[src/rtl/seg_pkg.sv]
// Shared types and active-low segment patterns for the seven-segment scan controller.
package seg_pkg;

    localparam int NUM_DIGITS = 4;

    typedef enum logic {
        BLANK = 1'b0,
        SHOW  = 1'b1
    } scan_state_t;

    // Bit order {dp,g,f,e,d,c,b,a}, active-low
    localparam logic [7:0] SEG_0    = 8'hC0;
    localparam logic [7:0] SEG_1    = 8'hF9;
    localparam logic [7:0] SEG_2    = 8'hA4;
    localparam logic [7:0] SEG_3    = 8'hB0;
    localparam logic [7:0] SEG_4    = 8'h99;
    localparam logic [7:0] SEG_5    = 8'h92;
    localparam logic [7:0] SEG_6    = 8'h82;
    localparam logic [7:0] SEG_7    = 8'hF8;
    localparam logic [7:0] SEG_8    = 8'h80;
    localparam logic [7:0] SEG_9    = 8'h90;
    localparam logic [7:0] SEG_DASH = 8'hBF;
    localparam logic [7:0] SEG_OFF  = 8'hFF;

endpackage

[src/rtl/seg_bcd_decoder.sv]
// Combinational BCD nibble + decimal point to active-low segment pattern.
// blank forces all segments off while still honouring the decimal point.
module seg_bcd_decoder
    import seg_pkg::*;
(
    input  logic [3:0] nibble,
    input  logic       dp,
    input  logic       blank,
    output logic [7:0] seg
);

    logic [7:0] base;

    always_comb begin
        base = SEG_DASH;
        unique case (nibble)
            4'd0:    base = SEG_0;
            4'd1:    base = SEG_1;
            4'd2:    base = SEG_2;
            4'd3:    base = SEG_3;
            4'd4:    base = SEG_4;
            4'd5:    base = SEG_5;
            4'd6:    base = SEG_6;
            4'd7:    base = SEG_7;
            4'd8:    base = SEG_8;
            4'd9:    base = SEG_9;
            default: base = SEG_DASH;
        endcase
        if (blank)
            base = SEG_OFF;
        seg = {base[7] & ~dp, base[6:0]};
    end

endmodule

[src/rtl/seg_scan_ctrl.sv]
// Round-robin 4-digit seven-segment scanner with blanking gap and frame-aligned double buffer.
// Define SEG_LZ_BLANK_EN to blank leading zeros on digits 3..1.
module seg_scan_ctrl
    import seg_pkg::*;
#(
    parameter int SCAN_DIV  = 50000,
    parameter int BLANK_CYC = 500
) (
    input  logic        clk,
    input  logic        rst,
    input  logic [15:0] digits_in,
    input  logic [3:0]  dp_in,
    input  logic        load,
    output logic        load_ack,
    output logic [7:0]  sevenSegment,
    output logic [3:0]  anode,
    output logic        frame_tick
);

    localparam int CW = (SCAN_DIV > 1) ? $clog2(SCAN_DIV) : 1;
    localparam logic [CW-1:0] LAST       = CW'(SCAN_DIV - 1);
    localparam logic [CW-1:0] BLANK_LAST = CW'(BLANK_CYC - 1);
    localparam scan_state_t   RST_STATE  = (BLANK_CYC == 0) ? SHOW : BLANK;

    logic [CW-1:0] cnt, cnt_nx;
    logic [1:0]    idx, idx_nx;
    scan_state_t   state, state_nx;
    logic [15:0]   shadow_dig, shadow_dig_nx, pend_dig;
    logic [3:0]    shadow_dp, shadow_dp_nx, pend_dp;
    logic          pend_valid;
    logic          wrap, boundary, ack_nx;
    logic [3:0]    cur_nib;
    logic          cur_dp, lz;
    logic [7:0]    dec_seg;

    always_comb begin
        wrap     = (cnt == LAST);
        boundary = wrap && (idx == 2'd3);
        cnt_nx   = wrap ? '0 : cnt + 1'b1;
        idx_nx   = wrap ? idx + 2'd1 : idx;

        state_nx = state;
        unique case (state)
            BLANK: if (cnt == BLANK_LAST) state_nx = SHOW;
            SHOW:  if (wrap && (BLANK_CYC != 0)) state_nx = BLANK;
            default: state_nx = RST_STATE;
        endcase

        // A load coinciding with the boundary is newer than anything pending, so it wins
        shadow_dig_nx = shadow_dig;
        shadow_dp_nx  = shadow_dp;
        ack_nx        = 1'b0;
        if (boundary) begin
            if (load) begin
                shadow_dig_nx = digits_in;
                shadow_dp_nx  = dp_in;
                ack_nx        = 1'b1;
            end else if (pend_valid) begin
                shadow_dig_nx = pend_dig;
                shadow_dp_nx  = pend_dp;
                ack_nx        = 1'b1;
            end
        end

        cur_nib = shadow_dig_nx[{idx_nx, 2'b00} +: 4];
        cur_dp  = shadow_dp_nx[idx_nx];
    end

`ifdef SEG_LZ_BLANK_EN
    always_comb begin
        lz = 1'b0;
        unique case (idx_nx)
            2'd1:    lz = (shadow_dig_nx[15:4]  == '0);
            2'd2:    lz = (shadow_dig_nx[15:8]  == '0);
            2'd3:    lz = (shadow_dig_nx[15:12] == '0);
            default: lz = 1'b0;
        endcase
    end
`else
    assign lz = 1'b0;
`endif

    seg_bcd_decoder u_dec (
        .nibble (cur_nib),
        .dp     (cur_dp),
        .blank  (lz),
        .seg    (dec_seg)
    );

    // Outputs are registered from next-state values so they line up with the counter
    always_ff @(posedge clk) begin
        if (rst) begin
            cnt          <= '0;
            idx          <= '0;
            state        <= RST_STATE;
            shadow_dig   <= '0;
            shadow_dp    <= '0;
            pend_dig     <= '0;
            pend_dp      <= '0;
            pend_valid   <= 1'b0;
            load_ack     <= 1'b0;
            frame_tick   <= 1'b0;
            anode        <= '1;
            sevenSegment <= SEG_OFF;
        end else begin
            cnt        <= cnt_nx;
            idx        <= idx_nx;
            state      <= state_nx;
            shadow_dig <= shadow_dig_nx;
            shadow_dp  <= shadow_dp_nx;
            if (boundary) begin
                pend_valid <= 1'b0;
            end else if (load) begin
                pend_dig   <= digits_in;
                pend_dp    <= dp_in;
                pend_valid <= 1'b1;
            end
            load_ack   <= ack_nx;
            frame_tick <= boundary;
            if (state_nx == SHOW) begin
                anode        <= ~(4'b0001 << idx_nx);
                sevenSegment <= dec_seg;
            end else begin
                anode        <= '1;
                sevenSegment <= SEG_OFF;
            end
        end
    end

endmodule
[config.mk]
export PLATFORM = asap7
export DESIGN_NAME = seg_scan_ctrl
export DESIGN_NICKNAME = d
export VERILOG_FILES = /design/src/rtl/seg_pkg.sv /design/src/rtl/seg_bcd_decoder.sv /design/src/rtl/seg_scan_ctrl.sv
export SDC_FILE = /design/constraint.sdc
export NUM_CORES = 1
export LEC_CHECK = 0
export ABC_AREA = 1
export ABC_CLOCK_PERIOD_IN_PS = 503
export BUFFER_PORTS_ARGS = -buffer_cell BUFx3_ASAP7_75t_R
export CAP_MARGIN = 0
export CORE_ASPECT_RATIO = 0.75
export CORE_MARGIN = 3
export CORE_UTILIZATION = 40
export CORNER = WC
export DETAILED_ROUTE_END_ITERATION = 10
export GPL_ROUTABILITY_DRIVEN = 0
export SLEW_MARGIN = 20
export SYNTH_ARGS = -nofsm -noshare
export SYNTH_HDL_FRONTEND = slang
export SYNTH_SLANG_ARGS = --single-unit
[constraint.sdc]
# times in ps, capacitances in fF
create_clock -name clk -period 503 [get_ports clk]
set_input_delay 25.15 -clock clk [delete_from_list [all_inputs] [get_ports clk]]
set_output_delay 25.15 -clock clk [all_outputs]
set_load 5 [all_outputs]
[asap7_excerpts/config.mk]
# Some lines of asap7/config.mk
# The design's config.mk overrides what is set with ?=.
export DONT_USE_CELLS          = *x1p*_ASAP7* *xp*_ASAP7*
export DONT_USE_CELLS          += SDF* ICG*
export IO_PLACER_H             ?= M4
export IO_PLACER_V             ?= M5
export MIN_ROUTING_LAYER       ?= M2
export MIN_CLK_ROUTING_LAYER   ?= M4
export MAX_ROUTING_LAYER       ?= M7
[asap7_excerpts/tech.lef]
# Some lines of asap7/lef/asap7_tech_1x_201209.lef
LAYER M1
  TYPE ROUTING ;
  DIRECTION VERTICAL ;
  PITCH 0.036 ;
  WIDTH 0.018 ;
END M1
LAYER M2
  TYPE ROUTING ;
  DIRECTION HORIZONTAL ;
  WIDTH 0.018 ;
  PITCH 0.045 0.036 ;
END M2
LAYER M3
  TYPE ROUTING ;
  DIRECTION VERTICAL ;
  PITCH 0.036 ;
  WIDTH 0.018 ;
END M3
LAYER M4
  TYPE ROUTING ;
  DIRECTION HORIZONTAL ;
  PITCH 0.048 ;
  WIDTH 0.024 ;
END M4
LAYER M5
  TYPE ROUTING ;
  DIRECTION VERTICAL ;
  PITCH 0.048 ;
  WIDTH 0.024 ;
END M5
LAYER M6
  TYPE ROUTING ;
  DIRECTION HORIZONTAL ;
  PITCH 0.064 ;
  WIDTH 0.032 ;
END M6
LAYER M7
  TYPE ROUTING ;
  DIRECTION VERTICAL ;
  PITCH 0.064 ;
  WIDTH 0.032 ;
  TYPE ROUTING ;
  DIRECTION VERTICAL ;
END M7
# Some lines of asap7/lef/asap7sc7p5t_28_R_1x_220121a.lef
SITE asap7sc7p5t
  CLASS CORE ;
  SIZE 0.054 BY 0.270 ;
END asap7sc7p5t
[asap7_excerpts/setRC.tcl]
# Some lines of asap7/setRC.tcl
# kohm/um and fF/um, for estimates until the routed wires are extracted.
set_layer_rc -layer M2 -resistance 4.62311E-02 -capacitance 1.84542E-01
set_layer_rc -layer M3 -resistance 3.63251E-02 -capacitance 1.53955E-01
set_layer_rc -layer M4 -resistance 2.03083E-02 -capacitance 1.89434E-01
set_layer_rc -layer M5 -resistance 1.93005E-02 -capacitance 1.71593E-01
set_layer_rc -layer M6 -resistance 1.18619E-02 -capacitance 1.76146E-01
set_layer_rc -layer M7 -resistance 1.25311E-02 -capacitance 1.47030E-01
set_wire_rc -signal -resistance 3.23151E-02 -capacitance 1.73323E-01
set_wire_rc -clock -resistance 5.13971E-02 -capacitance 1.44549E-01
[asap7_excerpts/cells.lib]
/* Excerpt of the cell library that the flow read, with its values unchanged. It holds, for a
   selection of cell families, the type with the most total area after synthesis (run 1). Some cells
   of the worst setup path after synthesis (run 1) are included. Delay tables are given for some
   arcs of that path. Units and nominal conditions, the same in each file, are given once. Other
   cells, attributes and tables are omitted. */
/* asap7/lib/NLDM/asap7sc7p5t_AO_RVT_SS_nldm_211120.lib.gz */
library (asap7sc7p5t_AO_RVT_SS_nldm_211120) {
  delay_model : table_lookup;
  capacitive_load_unit (1,ff);
  leakage_power_unit : "1pW";
  time_unit : "1ps";
  voltage_unit : "1V";
  nom_temperature : 100;
  nom_voltage : 0.63;
  operating_conditions (PVT_0P63V_100C) {
    process : 1;
    temperature : 100;
    voltage : 0.63;
  }
  lu_table_template (delay_template_7x7_x1) {
    variable_1 : input_net_transition;
    variable_2 : total_output_net_capacitance;
  }
  cell (AOI21x1_ASAP7_75t_R) {
    area : 0.11664;
    leakage_power () {
      value : 1808.77;
    }
    pin (Y) {
      direction : output;
      function : "(!A1 * !B) + (!A2 * !B)";
      timing () {
        related_pin : "A1";
        timing_sense : negative_unate;
        timing_type : combinational;
        cell_rise (delay_template_7x7_x1) {
          index_1 ("5, 10, 20, 40, 80, 160, 320");
          index_2 ("0.36, 0.72, 1.44, 2.88, 5.76, 11.52, 23.04");
          values ( \
            "12.0445, 14.5027, 19.2358, 28.4941, 46.7844, 83.2488, 156.093", \
            "13.2334, 15.7095, 20.5111, 29.8034, 48.1686, 84.6802, 157.545", \
            "15.4834, 18.0804, 22.9073, 32.2839, 50.7573, 87.3244, 160.186", \
            "18.338, 21.5428, 27.2015, 37.0366, 55.6323, 92.2663, 165.26", \
            "22.2582, 26.2221, 33.3225, 45.2268, 65.6688, 102.351, 175.213", \
            "27.0795, 32.3916, 41.392, 56.5063, 81.243, 122.279, 195.439", \
            "33.5849, 40.2557, 51.9397, 71.538, 102.862, 152.812, 235.795" \
          );
        }
      }
    }
    pin (A1) {
      direction : input;
      capacitance : 1.02945;
      rise_capacitance : 1.02081;
      fall_capacitance : 1.02945;
    }
    pin (A2) {
      direction : input;
      capacitance : 0.885352;
      rise_capacitance : 0.885352;
      fall_capacitance : 0.883103;
    }
    pin (B) {
      direction : input;
      capacitance : 1.06635;
      rise_capacitance : 1.06635;
      fall_capacitance : 1.06424;
    }
  }
}
/* asap7/lib/NLDM/asap7sc7p5t_OA_RVT_SS_nldm_211120.lib.gz */
library (asap7sc7p5t_OA_RVT_SS_nldm_211120) {
  cell (OA21x2_ASAP7_75t_R) {
    area : 0.10206;
    leakage_power () {
      value : 2495.68;
    }
    pin (Y) {
      direction : output;
      function : "(A1 * B) + (A2 * B)";
    }
    pin (A1) {
      direction : input;
      capacitance : 0.513005;
      rise_capacitance : 0.508331;
      fall_capacitance : 0.513005;
    }
    pin (A2) {
      direction : input;
      capacitance : 0.542924;
      rise_capacitance : 0.542924;
      fall_capacitance : 0.542145;
    }
    pin (B) {
      direction : input;
      capacitance : 0.531608;
      rise_capacitance : 0.531608;
      fall_capacitance : 0.525547;
    }
  }
}
/* asap7/lib/NLDM/asap7sc7p5t_SEQ_RVT_SS_nldm_220123.lib */
library (asap7sc7p5t_SEQ_RVT_SS_nldm_220123) {
  cell (DFFHQNx1_ASAP7_75t_R) {
    area : 0.2916;
    leakage_power () {
      value : 3148.24;
    }
    pin (QN) {
      direction : output;
      function : "IQN";
    }
    pin (CLK) {
      direction : input;
      capacitance : 0.446638;
      rise_capacitance : 0.446567;
      fall_capacitance : 0.446638;
    }
    pin (D) {
      direction : input;
      capacitance : 0.524726;
      rise_capacitance : 0.524726;
      fall_capacitance : 0.518657;
    }
    ff (IQN,IQNN) {
      clocked_on : "CLK";
      next_state : "!D";
    }
  }
}
/* asap7/lib/NLDM/asap7sc7p5t_SIMPLE_RVT_SS_nldm_211120.lib.gz */
library (asap7sc7p5t_SIMPLE_RVT_SS_nldm_211120) {
  lu_table_template (delay_template_7x7_x1) {
    variable_1 : input_net_transition;
    variable_2 : total_output_net_capacitance;
  }
  cell (NOR2x2_ASAP7_75t_R) {
    area : 0.1458;
    pin (Y) {
      direction : output;
      function : "(!A * !B)";
      timing () {
        related_pin : "A";
        timing_sense : negative_unate;
        timing_type : combinational;
        cell_fall (delay_template_7x7_x1) {
          index_1 ("5, 10, 20, 40, 80, 160, 320");
          index_2 ("1.44, 2.88, 5.76, 11.52, 23.04, 46.08, 92.16");
          values ( \
            "11.87, 15.5269, 22.6704, 36.7496, 64.7385, 120.591, 232.216", \
            "13.6307, 17.3218, 24.4752, 38.583, 66.4719, 122.514, 233.964", \
            "17.3394, 21.0261, 28.1682, 42.2903, 70.3239, 126.044, 237.526", \
            "23.4837, 28.217, 35.8655, 49.7861, 77.8658, 133.561, 245", \
            "32.3433, 38.6908, 49.063, 65.4783, 93.3332, 148.762, 260.024", \
            "44.9581, 53.5705, 68.2918, 90.2638, 124.331, 180.395, 291.219", \
            "63.4885, 75.2719, 95.1089, 125.308, 172.747, 242.665, 354.188" \
          );
        }
      }
    }
    pin (A) {
      direction : input;
      capacitance : 1.81013;
      rise_capacitance : 1.75854;
      fall_capacitance : 1.81013;
    }
    pin (B) {
      direction : input;
      capacitance : 1.92722;
      rise_capacitance : 1.92722;
      fall_capacitance : 1.9247;
    }
  }
}
-- Use of the excerpt's cells after synthesis (run 1)
- instances and area (cell ; number ; area of all instances (um^2)):
    DFFHQNx1 ; 74 ; 21.578
    AOI21x1 ; 45 ; 5.249
    OA21x2 ; 49 ; 5.001
    NOR2x2 ; 3 ; 0.437
    types not in the excerpt (23) ; 389 ; 32.936
    all cells ; 560 ; 65.202

-- Worst setup path after synthesis (run 1), arc by arc
Ideal clock, no wire load.
- path kind: reg-to-reg
- clock arrival at the launching flip-flop: 0.0 ps
- arcs (cell ; pins ; edge in and out ; input slew (ps) ; fanout ; output load (fF) ; cell delay (ps)):
    DFFHQNx1 ; CLK -> QN ; rise -> rise ; 0.0 ; 3 ; 3.19 ; 89.5
    NOR2x2 ; A -> Y ; rise -> fall ; 63.0 ; 3 ; 2.80 ; 33.9
    NAND2x2 ; A -> Y ; fall -> rise ; 33.6 ; 5 ; 4.28 ; 34.7
    INVx1 ; A -> Y ; rise -> fall ; 44.1 ; 2 ; 1.35 ; 23.7
    NAND2x1 ; B -> Y ; fall -> rise ; 24.4 ; 2 ; 1.94 ; 27.2
    OAI21x1 ; A1 -> Y ; rise -> fall ; 39.8 ; 1 ; 1.73 ; 23.5
    NAND2x2 ; A -> Y ; fall -> rise ; 36.6 ; 8 ; 8.55 ; 49.8
    BUFx3 ; A -> Y ; rise -> rise ; 73.4 ; 10 ; 8.40 ; 58.5
    OAI21x1 ; B -> Y ; rise -> fall ; 46.8 ; 1 ; 1.03 ; 24.4
    AOI21x1 ; A1 -> Y ; fall -> rise ; 25.9 ; 1 ; 0.96 ; 20.8
    NOR2x1 ; B -> Y ; rise -> fall ; 30.7 ; 2 ; 2.67 ; 29.3
    NAND2x2 ; A -> Y ; fall -> rise ; 36.9 ; 3 ; 2.63 ; 30.3
    AOI21x1 ; A2 -> Y ; rise -> fall ; 34.0 ; 5 ; 6.29 ; 43.0
    NAND3x2 ; C -> Y ; fall -> rise ; 69.0 ; 1 ; 0.52 ; 38.5
- arrival: 527.2 ps
- data required time: 473.2 ps
- setup slack: -53.9 ps

==> out/results.ini, run 1 <==
[clock_network]
cts_root_buffer=BUFx4
cts_made_buffers=9
cts.sinks=74
path_clk_slew_ps=37
cts_tree=built
clock_path_buffers=2
clkLatencyLatePin_ps=94
h-tree-depth=3

[place]
port_buffers=36
preCtsSetupSlack_ps=-43.4
placed_area_um2=77.1
dpl.hpwl_um=1070

[power]
swShare_pct=23.1
pwr-share-clk_pct=36.6
leakagePower_nw=1310
seqPwrFrac_pct=50.9
p_per_area_mw_per_mm2=3190
internal_power_uw=213
pwr-share-comb_pct=12.5
vdd_drop_max_uv=1440
p_switching_uw=64.1

[cells_and_area]
layout-drive-gt1-share_pct=46.3
fin_nets=775
area.growth.synth_to_final_pct=33.5
final_cell_area_um2=87.1
final_util_pct=54.9
num_antenna_cells=0

[die]
die-width_um=20.7
die_y_um=17.1
coreArea_um2=159
ioPinCount=37
start_util_pct=41.1
fp.dieArea_um2=354
row_count=40

[detailed_routing]
drc_errors=0
route.m4.wl_um=113
route.m3.wl_um=632
wl_m2_um=626
firstDrtPassIters=4
routed_wl_um=1420
first_iter_violations=68
post_drt_via_cell_ratio=6.10
ant_nets=0
vias=5102
wl_per_cell_um=1.70

[global_route]
grt.overflow.total=0
grt_pass1_wl_um=2250
grt_max_degree=35
grt_pass1_vias=4915
grt_use_total_pct=4.83

[hold_path]
min_path_type=in -> reg
worstHoldStart=rst

[sta]
worst_slack_ps=-32.9
worst_pin_slew_ps=213
period_share_pct=107
rsz0062_at_grt=true
fin_skew_ps=6.97
slew_headroom_pct=33.3
finalHoldViolations=0
maxSlewViolCount=0
fmax_ghz=1.87
finalSetupViolations=19
fin_crit_ps=536

[synth]
yosysWarnings=2
syn_avg_cell_area_um2=0.116
synth_nets=583
synth_cell_types=27
synth_area_leader_cell=DFFHQNx1
netlist.area_leader.share_pct=33.1
netlist_area_um2=65.2
synthMostInstantiatedCell=INVx1
ys_ff_latch=74
synthFlopType=DFFHQNx1
seq_area_frac_synth_pct=33.1
synth_common_cells=88 x INVx1, 74 x DFFHQNx1, 53 x NAND2x1
async_reset_ff_share_pct=0
synth_cells=560
synth_area_leaders=DFFHQNx1 33%, AOI21x1 8.1%, OA21x2 7.7%

[critical_path]
r2r-start=cnt[7]
cp_max_fo=8
worstPathRequired_ps=570
start_kind=flop
crit_arrival_ps=603
critPathLaunch=cnt[7]
path_class=reg -> reg
cp-end-kind=flop

[status]
outcome=finished with violations
violations=negative setup slack

[flow_run]
max_cap_violations=0

[stage by stage]
step | power [mW] | cells | hold slack [ps] | TNS [ps]
6_report | 0.278 | 836 | 11.2 | -284
5_1_grt | 0.285 | 836 | 7.79 | -751
4_1_cts | 0.278 | 805 | 7.88 | -235
3_5_place_dp | 0.176 | 750 | 62.1 | -937
3_3_place_gp | 0.176 | 750 | 62.7 | -692
2_1_floorplan | 0.169 | 560 | 35.3 | -166
[path summary, 6_finish.rpt]
| check | endpoint | slack (ps) | cells after the start |
|---|---|---|---|
| setup / recovery | sevenSegment[0] | -33 | 16 |
| hold / removal | shadow_dig[11] | 11 | 4 |
| setup reg to reg | sevenSegment[0] | -33 | 16 |
| hold reg to reg | pend_dig[11] | 82 | 1 |
[registers in the layout (all words and copies together), names as in the netlist]
name,count
frame_tick,1
shadow_dig,16
pend_dp,4
pend_valid,1
cnt,16
sevenSegment,8
load_ack,1
shadow_dp,4
pend_dig,16
idx,2
anode,4
state,1
[final cells by class]
| type | count | area, um^2 |
|---|---|---|
| Timing Repair inverter | 3 | 0.248 |
| Clock buffer | 15 | 1.94 |
| Timing Repair Buffer | 206 | 18.2 |
| Inverter | 93 | 4.29 |
| Fill cell | 865 | 71.6 |
| Multi-Input combinational cell | 365 | 38.5 |
| Sequential cell | 74 | 21.6 |
| Tap cell | 80 | 2.33 |
[placed cells by master, fill, tap and decap left out, types with 12 or more instances in the layout]
cell / netlist / layout
NAND2x1: 53 / 46
BUFx3: 5 / 48
NOR2x1: 50 / 43
AOI21x1: 45 / 45
INVx1: 88 / 83
DFFHQNx1: 74 / 74
NAND2x2: 5 / 12
OA21x2: 49 / 49
OAI21x1: 42 / 42
BUFx2: 22 / 131
BUFx6f: 1 / 26
AND2x2: 33 / 33
AO21x1: 24 / 24
AND3x1: 22 / 22
[routing by layer]
layer	vias to the layer above	share of wire, %	global-route usage, %
M5	0	3.4	1.49
M4	35	8.0	1.83
M1	2167	-	-
M3	186	44	9.00
M6	0	0	0
M7	-	0	0
M2	2714	44	11.1
[critical path: stages, from the launching register on]
cell and delay, ps:
DFFHQNx1 91, INVx2 24, NOR2x1 19, NAND2x1 29, NOR2x2 22, NAND2x2 26
BUFx6f 38, NOR2x2 22, BUFx6f 38, NAND2x1 22, AOI21x1 18, OAI21x1 22
NAND2x1 24, NOR2x1 34, BUFx3 38, OAI21x1 17, NAND3x1 18
[repair_timing]
action,4_1_cts,5_1_grt
setup endpoints to repair,27,26
endpoints found under the hold margin,25,0
resized for setup,15,47
hold buffers,29,0
gates cloned,0,3
pin swaps,18,36
setup buffers,11,31
[power groups by stage]
stage	Combinational (mW)	Sequential [mW]	Clock [mW]
final	0.0349	0.141	0.102
after global routing	0.0367	0.141	0.107
after CTS	0.0324	0.141	0.104
after detailed placement	0.0292	0.147	0
after global placement	0.0289	0.147	0
after floorplan	0.0225	0.147	0
[kinds of logic after synthesis]
| group | Yosys count | synth area share, % |
|---|---|---|
| compound gates | 163 | 27.0 |
| xor+xnor | 2 | 0.492 |
| flops | 74 | 33.1 |
| buf+inv | 121 | 9.73 |
| simple gates | 200 | 29.7 |
Note: power is estimated with default switching activity, not from simulation.
==> run 2: changes to the inputs <==
--- a/config.mk
+++ b/config.mk
@@ -5,7 +5,6 @@
 export SDC_FILE = /design/constraint.sdc
 export NUM_CORES = 1
 export LEC_CHECK = 0
-export ABC_AREA = 1
 export ABC_CLOCK_PERIOD_IN_PS = 503
 export BUFFER_PORTS_ARGS = -buffer_cell BUFx3_ASAP7_75t_R
 export CAP_MARGIN = 0
@@ -19,3 +18,4 @@
 export SYNTH_ARGS = -nofsm -noshare
 export SYNTH_HDL_FRONTEND = slang
 export SYNTH_SLANG_ARGS = --single-unit
+export TNS_END_PERCENT = 50
==> run 2 against run 1 <==
Effect of this change: the run still ends with negative setup slack unresolved; clock-buffer cell count decreased by 2; routed wire length decreased by 11%; flip-flop and latch count unchanged; design area is 18% lower; register-to-register slack lost 88 ps; critical path depth is 6 lower; critical path type unchanged; largest cell class unchanged; largest power group unchanged.
==> out/results.ini, run 2 <==
[place]
placed_cells=588  ; was 750
preCtsSetupSlack_ps=-120  ; was -43.4 ps
placed_area_um2=64.7  ; was 77.1 um^2
port_buffers=36  ; unchanged
dpl.hpwl_um=964  ; was 1070 um

[cells_and_area]
fin_cells=648  ; was 836
top_regs=cnt x16, pend_dig x16, shadow_dig x16  ; unchanged
final_cell_area_um2=71.0  ; was 87.1 um^2
final_cell_mix=112 x BUFx2, 74 x DFFHQNx1, 52 x BUFx3  ; was 131 x BUFx2, 83 x INVx1, 74 x DFFHQNx1
layout-drive-gt1-share_pct=49.0  ; was 46.3%
area.growth.synth_to_final_pct=28.4  ; was 33.5%
fin_nets=594  ; was 775
num_antenna_cells=0  ; unchanged
mostFrequentLayoutCell=BUFx2  ; unchanged

[power]
vdd_drop_max_uv=1630  ; was 1440 uV
p_per_area_mw_per_mm2=4120  ; was 3190 mW/mm^2
leakagePower_nw=976  ; was 1310 nW

[critical_path]
cpMaxStageDelayCell=DFFHQNx1  ; unchanged
cp_max_fo=9  ; was 8
critical_path_buf_inv_count=1  ; was 4
reg2reg_depth=10  ; was 16
path_class=reg -> reg  ; unchanged
critPathMaxStageDelay_ps=84  ; was 91 ps
cp_top_family=compound AO/OA/AOI/OAI gates  ; was simple AND/OR/NAND/NOR gates
cp-end-kind=flop  ; unchanged
path_cells=OR4x1 -> OR5x1 -> OR4x1 -> BUFx6f -> AO32x1 -> AO21x1 -> OA211x2 -> OA21x2 -> OA21x2 -> NAND2x2  ; was INVx2 -> NOR2x1 -> NAND2x1 -> NOR2x2 -> NAND2x2 -> BUFx6f -> NOR2x2 -> BUFx6f -> NAND2x1 -> AOI21x1 -> OAI21x1 -> NAND2x1 -> NOR2x1 -> BUFx3 -> OAI21x1 -> NAND3x1
worstPathRequired_ps=576  ; was 570 ps
start_kind=flop  ; unchanged
crit_arrival_ps=697  ; was 603 ps
timing.rr.end=sevenSegment[2]  ; was sevenSegment[0]
r2r-start=cnt[1]  ; was cnt[7]
r2r_setup_slack_ps=-121  ; was -33 ps

[global_route]
grt_use_total_pct=4.84  ; was 4.83%
grt.overflow.total=0  ; unchanged
grt_pass1_wl_um=2010  ; was 2250 um
grt_pass1_vias=4073  ; was 4915
grt_max_degree=32  ; was 35

[die]
coreArea_um2=131  ; was 159 um^2
start_util_pct=42.1  ; was 41.1%
ioPinCount=37  ; unchanged
fp.dieArea_um2=317  ; was 354 um^2
row_count=36  ; was 40
die-width_um=19.6  ; was 20.7 um
die_y_um=16.2  ; was 17.1 um

[clock_network]
cts_tree=built  ; unchanged
clkLatencyLatePin_ps=96  ; was 94 ps
cts_root_buffer=BUFx4  ; unchanged
h-tree-depth=3  ; unchanged
path_clk_slew_ps=38  ; was 37 ps
cts.sinks=74  ; unchanged
clock_path_buffers=2  ; unchanged
cts_made_buffers=9  ; unchanged

[detailed_routing]
firstDrtPassIters=4  ; unchanged
first_iter_violations=130  ; was 68
post_drt_via_cell_ratio=6.72  ; was 6.10
wl_per_cell_um=1.96  ; was 1.70 um
drc_errors=0  ; unchanged
vias=4355  ; was 5102
routed_wl_um=1270  ; was 1420 um
ant_nets=0  ; unchanged

[hold_path]
hold_depth=3  ; was 4
min_to=shadow_dp[2]  ; was shadow_dig[11]
worstHoldStart=rst  ; unchanged
min_path_type=in -> reg  ; unchanged

[synth]
seq_area_frac_synth_pct=39.0  ; was 33.1%
async_reset_ff_share_pct=0  ; unchanged
synth_area_leader_cell=DFFHQNx1  ; unchanged
synth_nets=452  ; was 583
ys_ff_latch=74  ; unchanged
synthMostInstantiatedCell=DFFHQNx1  ; was INVx1
syn_avg_cell_area_um2=0.129  ; was 0.116 um^2
synth_area_leaders=DFFHQNx1 39%, NAND2x1 6.3%, BUFx2 5.3%  ; was DFFHQNx1 33%, AOI21x1 8.1%, OA21x2 7.7%
synth_common_cells=74 x DFFHQNx1, 46 x INVx1, 40 x BUFx2, 40 x NAND2x1  ; was 88 x INVx1, 74 x DFFHQNx1, 53 x NAND2x1
netlist_area_um2=55.3  ; was 65.2 um^2
yosysWarnings=2  ; unchanged
synth_cell_types=39  ; was 27
netlist.area_leader.share_pct=39.0  ; was 33.1%
synth_cells=429  ; was 560
synthFlopType=DFFHQNx1  ; unchanged

[flow_run]
max_cap_violations=0  ; unchanged

[sta]
maxSlewViolCount=0  ; unchanged
finalSetupViolations=15  ; was 19
worst_slack_ps=-121  ; was -32.9 ps
finalHoldViolations=0  ; unchanged
fin_skew_ps=7.21  ; was 6.97 ps
period_share_pct=124  ; was 107%
fin_crit_ps=624  ; was 536 ps
slew_headroom_pct=48.7  ; was 33.3%
rsz0062_at_grt=true  ; unchanged
worst_pin_slew_ps=164  ; was 213 ps
fmax_ghz=1.60  ; was 1.87 GHz

[status]
outcome=finished with violations  ; unchanged
violations=negative setup slack  ; unchanged

[run 2: cell count changes in the layout (fill, tap and decap cells not counted), moves of 9 or more]
cell,change
OAI21x1,-34
OA211x2,+22
NOR2x2,-9
NOR2x1,-27
BUFx6f,-17
BUFx2,-19
AOI21x1,-42
OA21x2,-34
AO32x1,+12
AND2x2,-16
NAND2x2,-10
INVx1,-37
[run 2: worst max-delay path by stage]
stage	start	end	slack (ps)	cells after the start
finish	cnt[1]	sevenSegment[2]	-121	10
CTS	cnt[3]	sevenSegment[2]	-121	10
global placement	cnt[3]	sevenSegment[6]	-120	10
detailed placement	cnt[3]	sevenSegment[2]	-120	10
global route	cnt[0]	sevenSegment[3]	-136	10
floorplan	cnt[1]	sevenSegment[2]	-176	10
[run 2: cells by family (layout without fill, tap and decap cells)]
logic type	Yosys count	count (layout)	synth area share, %
and+or+nand+nor	151	151	25.4
AOI/OAI and AO/OA	110	110	24.5
buffers and inverters	88	235	9.33
DFF	74	74	39.0
xor gates and xnor gates	6	6	1.74
[run 2: stage by stage]
stage	setup TNS [ps]	power, mW	utilization (%)	hold WS, ps
after floorplan	-1545	0.166	-	68.0
after global placement	-1213	0.171	49.3	80.5
after detailed placement	-1223	0.171	49.3	80.7
after CTS	-1165	0.294	53.7	1.18
after global routing	-1407	0.300	54.1	9.57
final	-1155	0.293	54.1	12.0
[run 2: area by class of cell]
cell class	count	area, um^2
Clock buffer	13	2.20
Clock inverter	3	0.248
Fill cell	664	60.2
Inverter	46	2.01
Multi-Input combinational cell	267	28.8
Sequential cell	74	21.6
Tap cell	72	2.10
Timing Repair Buffer	173	14.0
[run 2: what timing repair did]
action / 4_1_cts / 5_1_grt
hold buffers: 39 / 2
endpoints found under the hold margin: 37 / 2
resized for setup: 10 / 8
setup buffers: 3 / 2
pin swaps: 11 / 6
setup endpoints to repair: 18 / 47
[run 2: worst register-to-register path, delay by kind of cell, from the launching register on]
| kind | cells | stage delay [ps] |
|---|---|---|
| AND/OR/NAND/NOR | 4 | 225 |
| flip-flops | 1 | 84 |
| AO/OA/AOI/OAI | 5 | 254 |
| buffers and inverters | 1 | 40 |
[run 2: where the power goes]
group | internal, mW | switching, mW | total (mW)
logic | 0.0151 | 0.0123 | 0.0282
registers | 0.140 | 0.00204 | 0.142
clock network | 0.0716 | 0.0510 | 0.123
total | 0.226 | 0.0654 | 0.293
[run 2: metal layers]
layer	wire length [um]	up-vias	global-route usage (%)
M3	541	214	8.33
M6	0	0	0
M2	577	2340	11.9
M5	32	0	1.33
M7	0	-	0
M4	116	27	2.09
M1	-	1774	-
==> run 3: changes to the inputs <==
--- a/config.mk
+++ b/config.mk
@@ -14,6 +14,7 @@
 export CORNER = WC
 export DETAILED_ROUTE_END_ITERATION = 10
 export GPL_ROUTABILITY_DRIVEN = 0
+export HOLD_SLACK_MARGIN = 3.0
 export SLEW_MARGIN = 20
 export SYNTH_ARGS = -nofsm -noshare
 export SYNTH_HDL_FRONTEND = slang
==> constraint.sdc (replaced) <==
# times in ps, capacitances in fF
create_clock -name clk -period 503 [get_ports clk]
set_input_delay 25.15 -clock clk [delete_from_list [all_inputs] [get_ports clk]]
set_output_delay 25.15 -clock clk [all_outputs]
set_load 2 [all_outputs]
==> run 3 against run 2 <==
Effect of this change: the run still ends with negative setup slack unresolved; flip-flop and latch count unchanged; clock-buffer cell count is the same; register-to-register slack barely moved; routed wire length stayed put; combinational power hardly changed; critical path type unchanged.
==> out/results.ini, run 3 (synthesis results as in run 2) <==
[global_route]
grt.overflow.total=0  ; unchanged
grt_max_degree=32  ; unchanged
grt_pass1_vias=4084  ; was 4073
grt_pass1_wl_um=2010  ; about the same
grt_use_total_pct=4.85  ; was 4.84%

[power]
pwr-share-clk_pct=41.9  ; about the same
p_per_area_mw_per_mm2=4120  ; about the same
vdd_drop_max_uv=1640  ; was 1630 uV
swShare_pct=22.3  ; about the same
p_switching_uw=65.2  ; was 65.4 uW
internal_power_uw=226  ; about the same
pwr-share-comb_pct=9.6  ; about the same
seqPwrFrac_pct=48.5  ; was 48.4%
leakagePower_nw=976  ; unchanged

[critical_path]
start_kind=flop  ; unchanged
cp-end-kind=flop  ; unchanged
reg2reg_depth=11  ; was 10
crit_arrival_ps=697  ; about the same
path_class=reg -> reg  ; unchanged
cp_max_fo=9  ; unchanged
worstPathRequired_ps=577  ; was 576 ps

[cells_and_area]
top_regs=cnt x16, pend_dig x16, shadow_dig x16  ; unchanged
mostFrequentLayoutCell=BUFx2  ; unchanged
seqCellArea_um2=21.6  ; unchanged
n_fill_cell=668  ; was 664
num_antenna_cells=0  ; unchanged
final_util_pct=54.1  ; unchanged
layout-drive-gt1-share_pct=49.0  ; unchanged
fin_nets=594  ; unchanged
final_cell_mix=112 x BUFx2, 74 x DFFHQNx1, 52 x BUFx3  ; unchanged
area.growth.synth_to_final_pct=28.4  ; unchanged
final_cell_area_um2=71.0  ; unchanged
multi_input_area_um2=28.8  ; unchanged

[detailed_routing]
routed_wl_um=1270  ; unchanged
drc_errors=0  ; unchanged
post_drt_via_cell_ratio=6.71  ; was 6.72
wl_per_cell_um=1.96  ; unchanged
ant_nets=0  ; unchanged
firstDrtPassIters=4  ; unchanged
wl_m2_um=581  ; was 577 um
route.m3.wl_um=539  ; was 541 um
vias=4351  ; was 4355
first_iter_violations=121  ; was 130
route.m4.wl_um=114  ; was 116 um

[status]
violations=negative setup slack  ; unchanged
outcome=finished with violations  ; unchanged

[hold_path]
hold_depth=3  ; unchanged
min_path_type=in -> reg  ; unchanged

[sta]
maxSlewViolCount=0  ; unchanged
slew_headroom_pct=48.5  ; was 48.7%
period_share_pct=124  ; about the same
finalHoldViolations=0  ; unchanged
worst_pin_slew_ps=165  ; was 164 ps
finalSetupViolations=15  ; unchanged
rsz0062_at_grt=true  ; unchanged
fin_crit_ps=623  ; was 624 ps
worst_slack_ps=-120  ; was -121 ps
fmax_ghz=1.60  ; about the same
fin_skew_ps=7.18  ; was 7.21 ps

[clock_network]
clock_path_buffers=2  ; unchanged
h-tree-depth=3  ; unchanged
cts.sinks=74  ; unchanged
cts_tree=built  ; unchanged
clkLatencyLatePin_ps=95  ; was 96 ps
cts_made_buffers=9  ; unchanged
cts_root_buffer=BUFx4  ; unchanged
path_clk_slew_ps=38  ; about the same

[place]
dpl.hpwl_um=964  ; unchanged
port_buffers=36  ; unchanged
placed_area_um2=64.7  ; unchanged
preCtsSetupSlack_ps=-120  ; unchanged

[die]
ioPinCount=37  ; unchanged
row_count=36  ; unchanged
start_util_pct=42.1  ; unchanged
fp.dieArea_um2=317  ; unchanged
coreArea_um2=131  ; unchanged
die_y_um=16.2  ; unchanged
die-width_um=19.6  ; unchanged

[flow_run]
max_cap_violations=0  ; unchanged

[run 3: worst max-delay path, stage by stage (launching register included)]
cell and delay [ps]:
DFFHQNx1 84, OR4x1 65, OR5x1 72, OR4x1 70, BUFx6f 40, BUFx3 29
OA22x2 41, OA21x2 38, AO211x2 46, OR4x1 66, OAI21x1 15, AO21x2 34
[run 3: per-layer routing]
layer	vias to the layer above	share of wire [%]	track usage, %
M7	-	0	0
M6	0	0	0
M5	0	2.4	1.33
M4	25	9.0	2.09
M3	211	43	8.39
M2	2341	46	11.9
M1	1774	-	-
[run 3: area by class of cell]
cell class / count / area share (%)
clock inverter: 3 / 0.349
tap: 72 / 2.96
clock buffer: 13 / 3.10
inverter: 46 / 2.83
multi-input combinational: 267 / 40.6
timing repair buffer: 173 / 19.8
sequential: 74 / 30.4
[run 3: stage by stage]
step                setup TNS [ps]  std cells  hold WS (ps)  total power [mW]
floorplan                    -1545        429          68.0             0.166
global route                 -1407        648          9.57             0.300
detailed placement           -1223        588          80.7             0.171
global placement             -1213        588          80.5             0.171
finish                       -1150        648          11.6             0.292
CTS                          -1165        648          8.63             0.294
[run 3: path summary, 6_finish.rpt]
check / startpoint / to / slack [ps]
worst max register to register: cnt[1] / sevenSegment[6] / -120
worst max-delay path: cnt[1] / sevenSegment[6] / -120
worst min-delay path: rst / shadow_dig[0] / 12
worst min register to register: shadow_dig[1] / shadow_dig[1] / 94
[run 3: what timing repair did]
item                                    4_1_cts  5_1_grt
endpoints found under the setup margin       18       47
pin swaps                                    11        6
hold buffers                                 41        0
setup buffers                                 3        2
gates resized for setup                      10        8
endpoints found under the hold margin        37        0
[run 3: power groups by stage]
stage | clock network, mW | registers [mW] | logic [mW]
2_1_floorplan | 0 | 0.147 | 0.0191
3_3_place_gp | 0 | 0.147 | 0.0236
3_5_place_dp | 0 | 0.147 | 0.0237
4_1_cts | 0.124 | 0.142 | 0.0281
5_1_grt | 0.128 | 0.142 | 0.0296
6_report | 0.122 | 0.142 | 0.0282
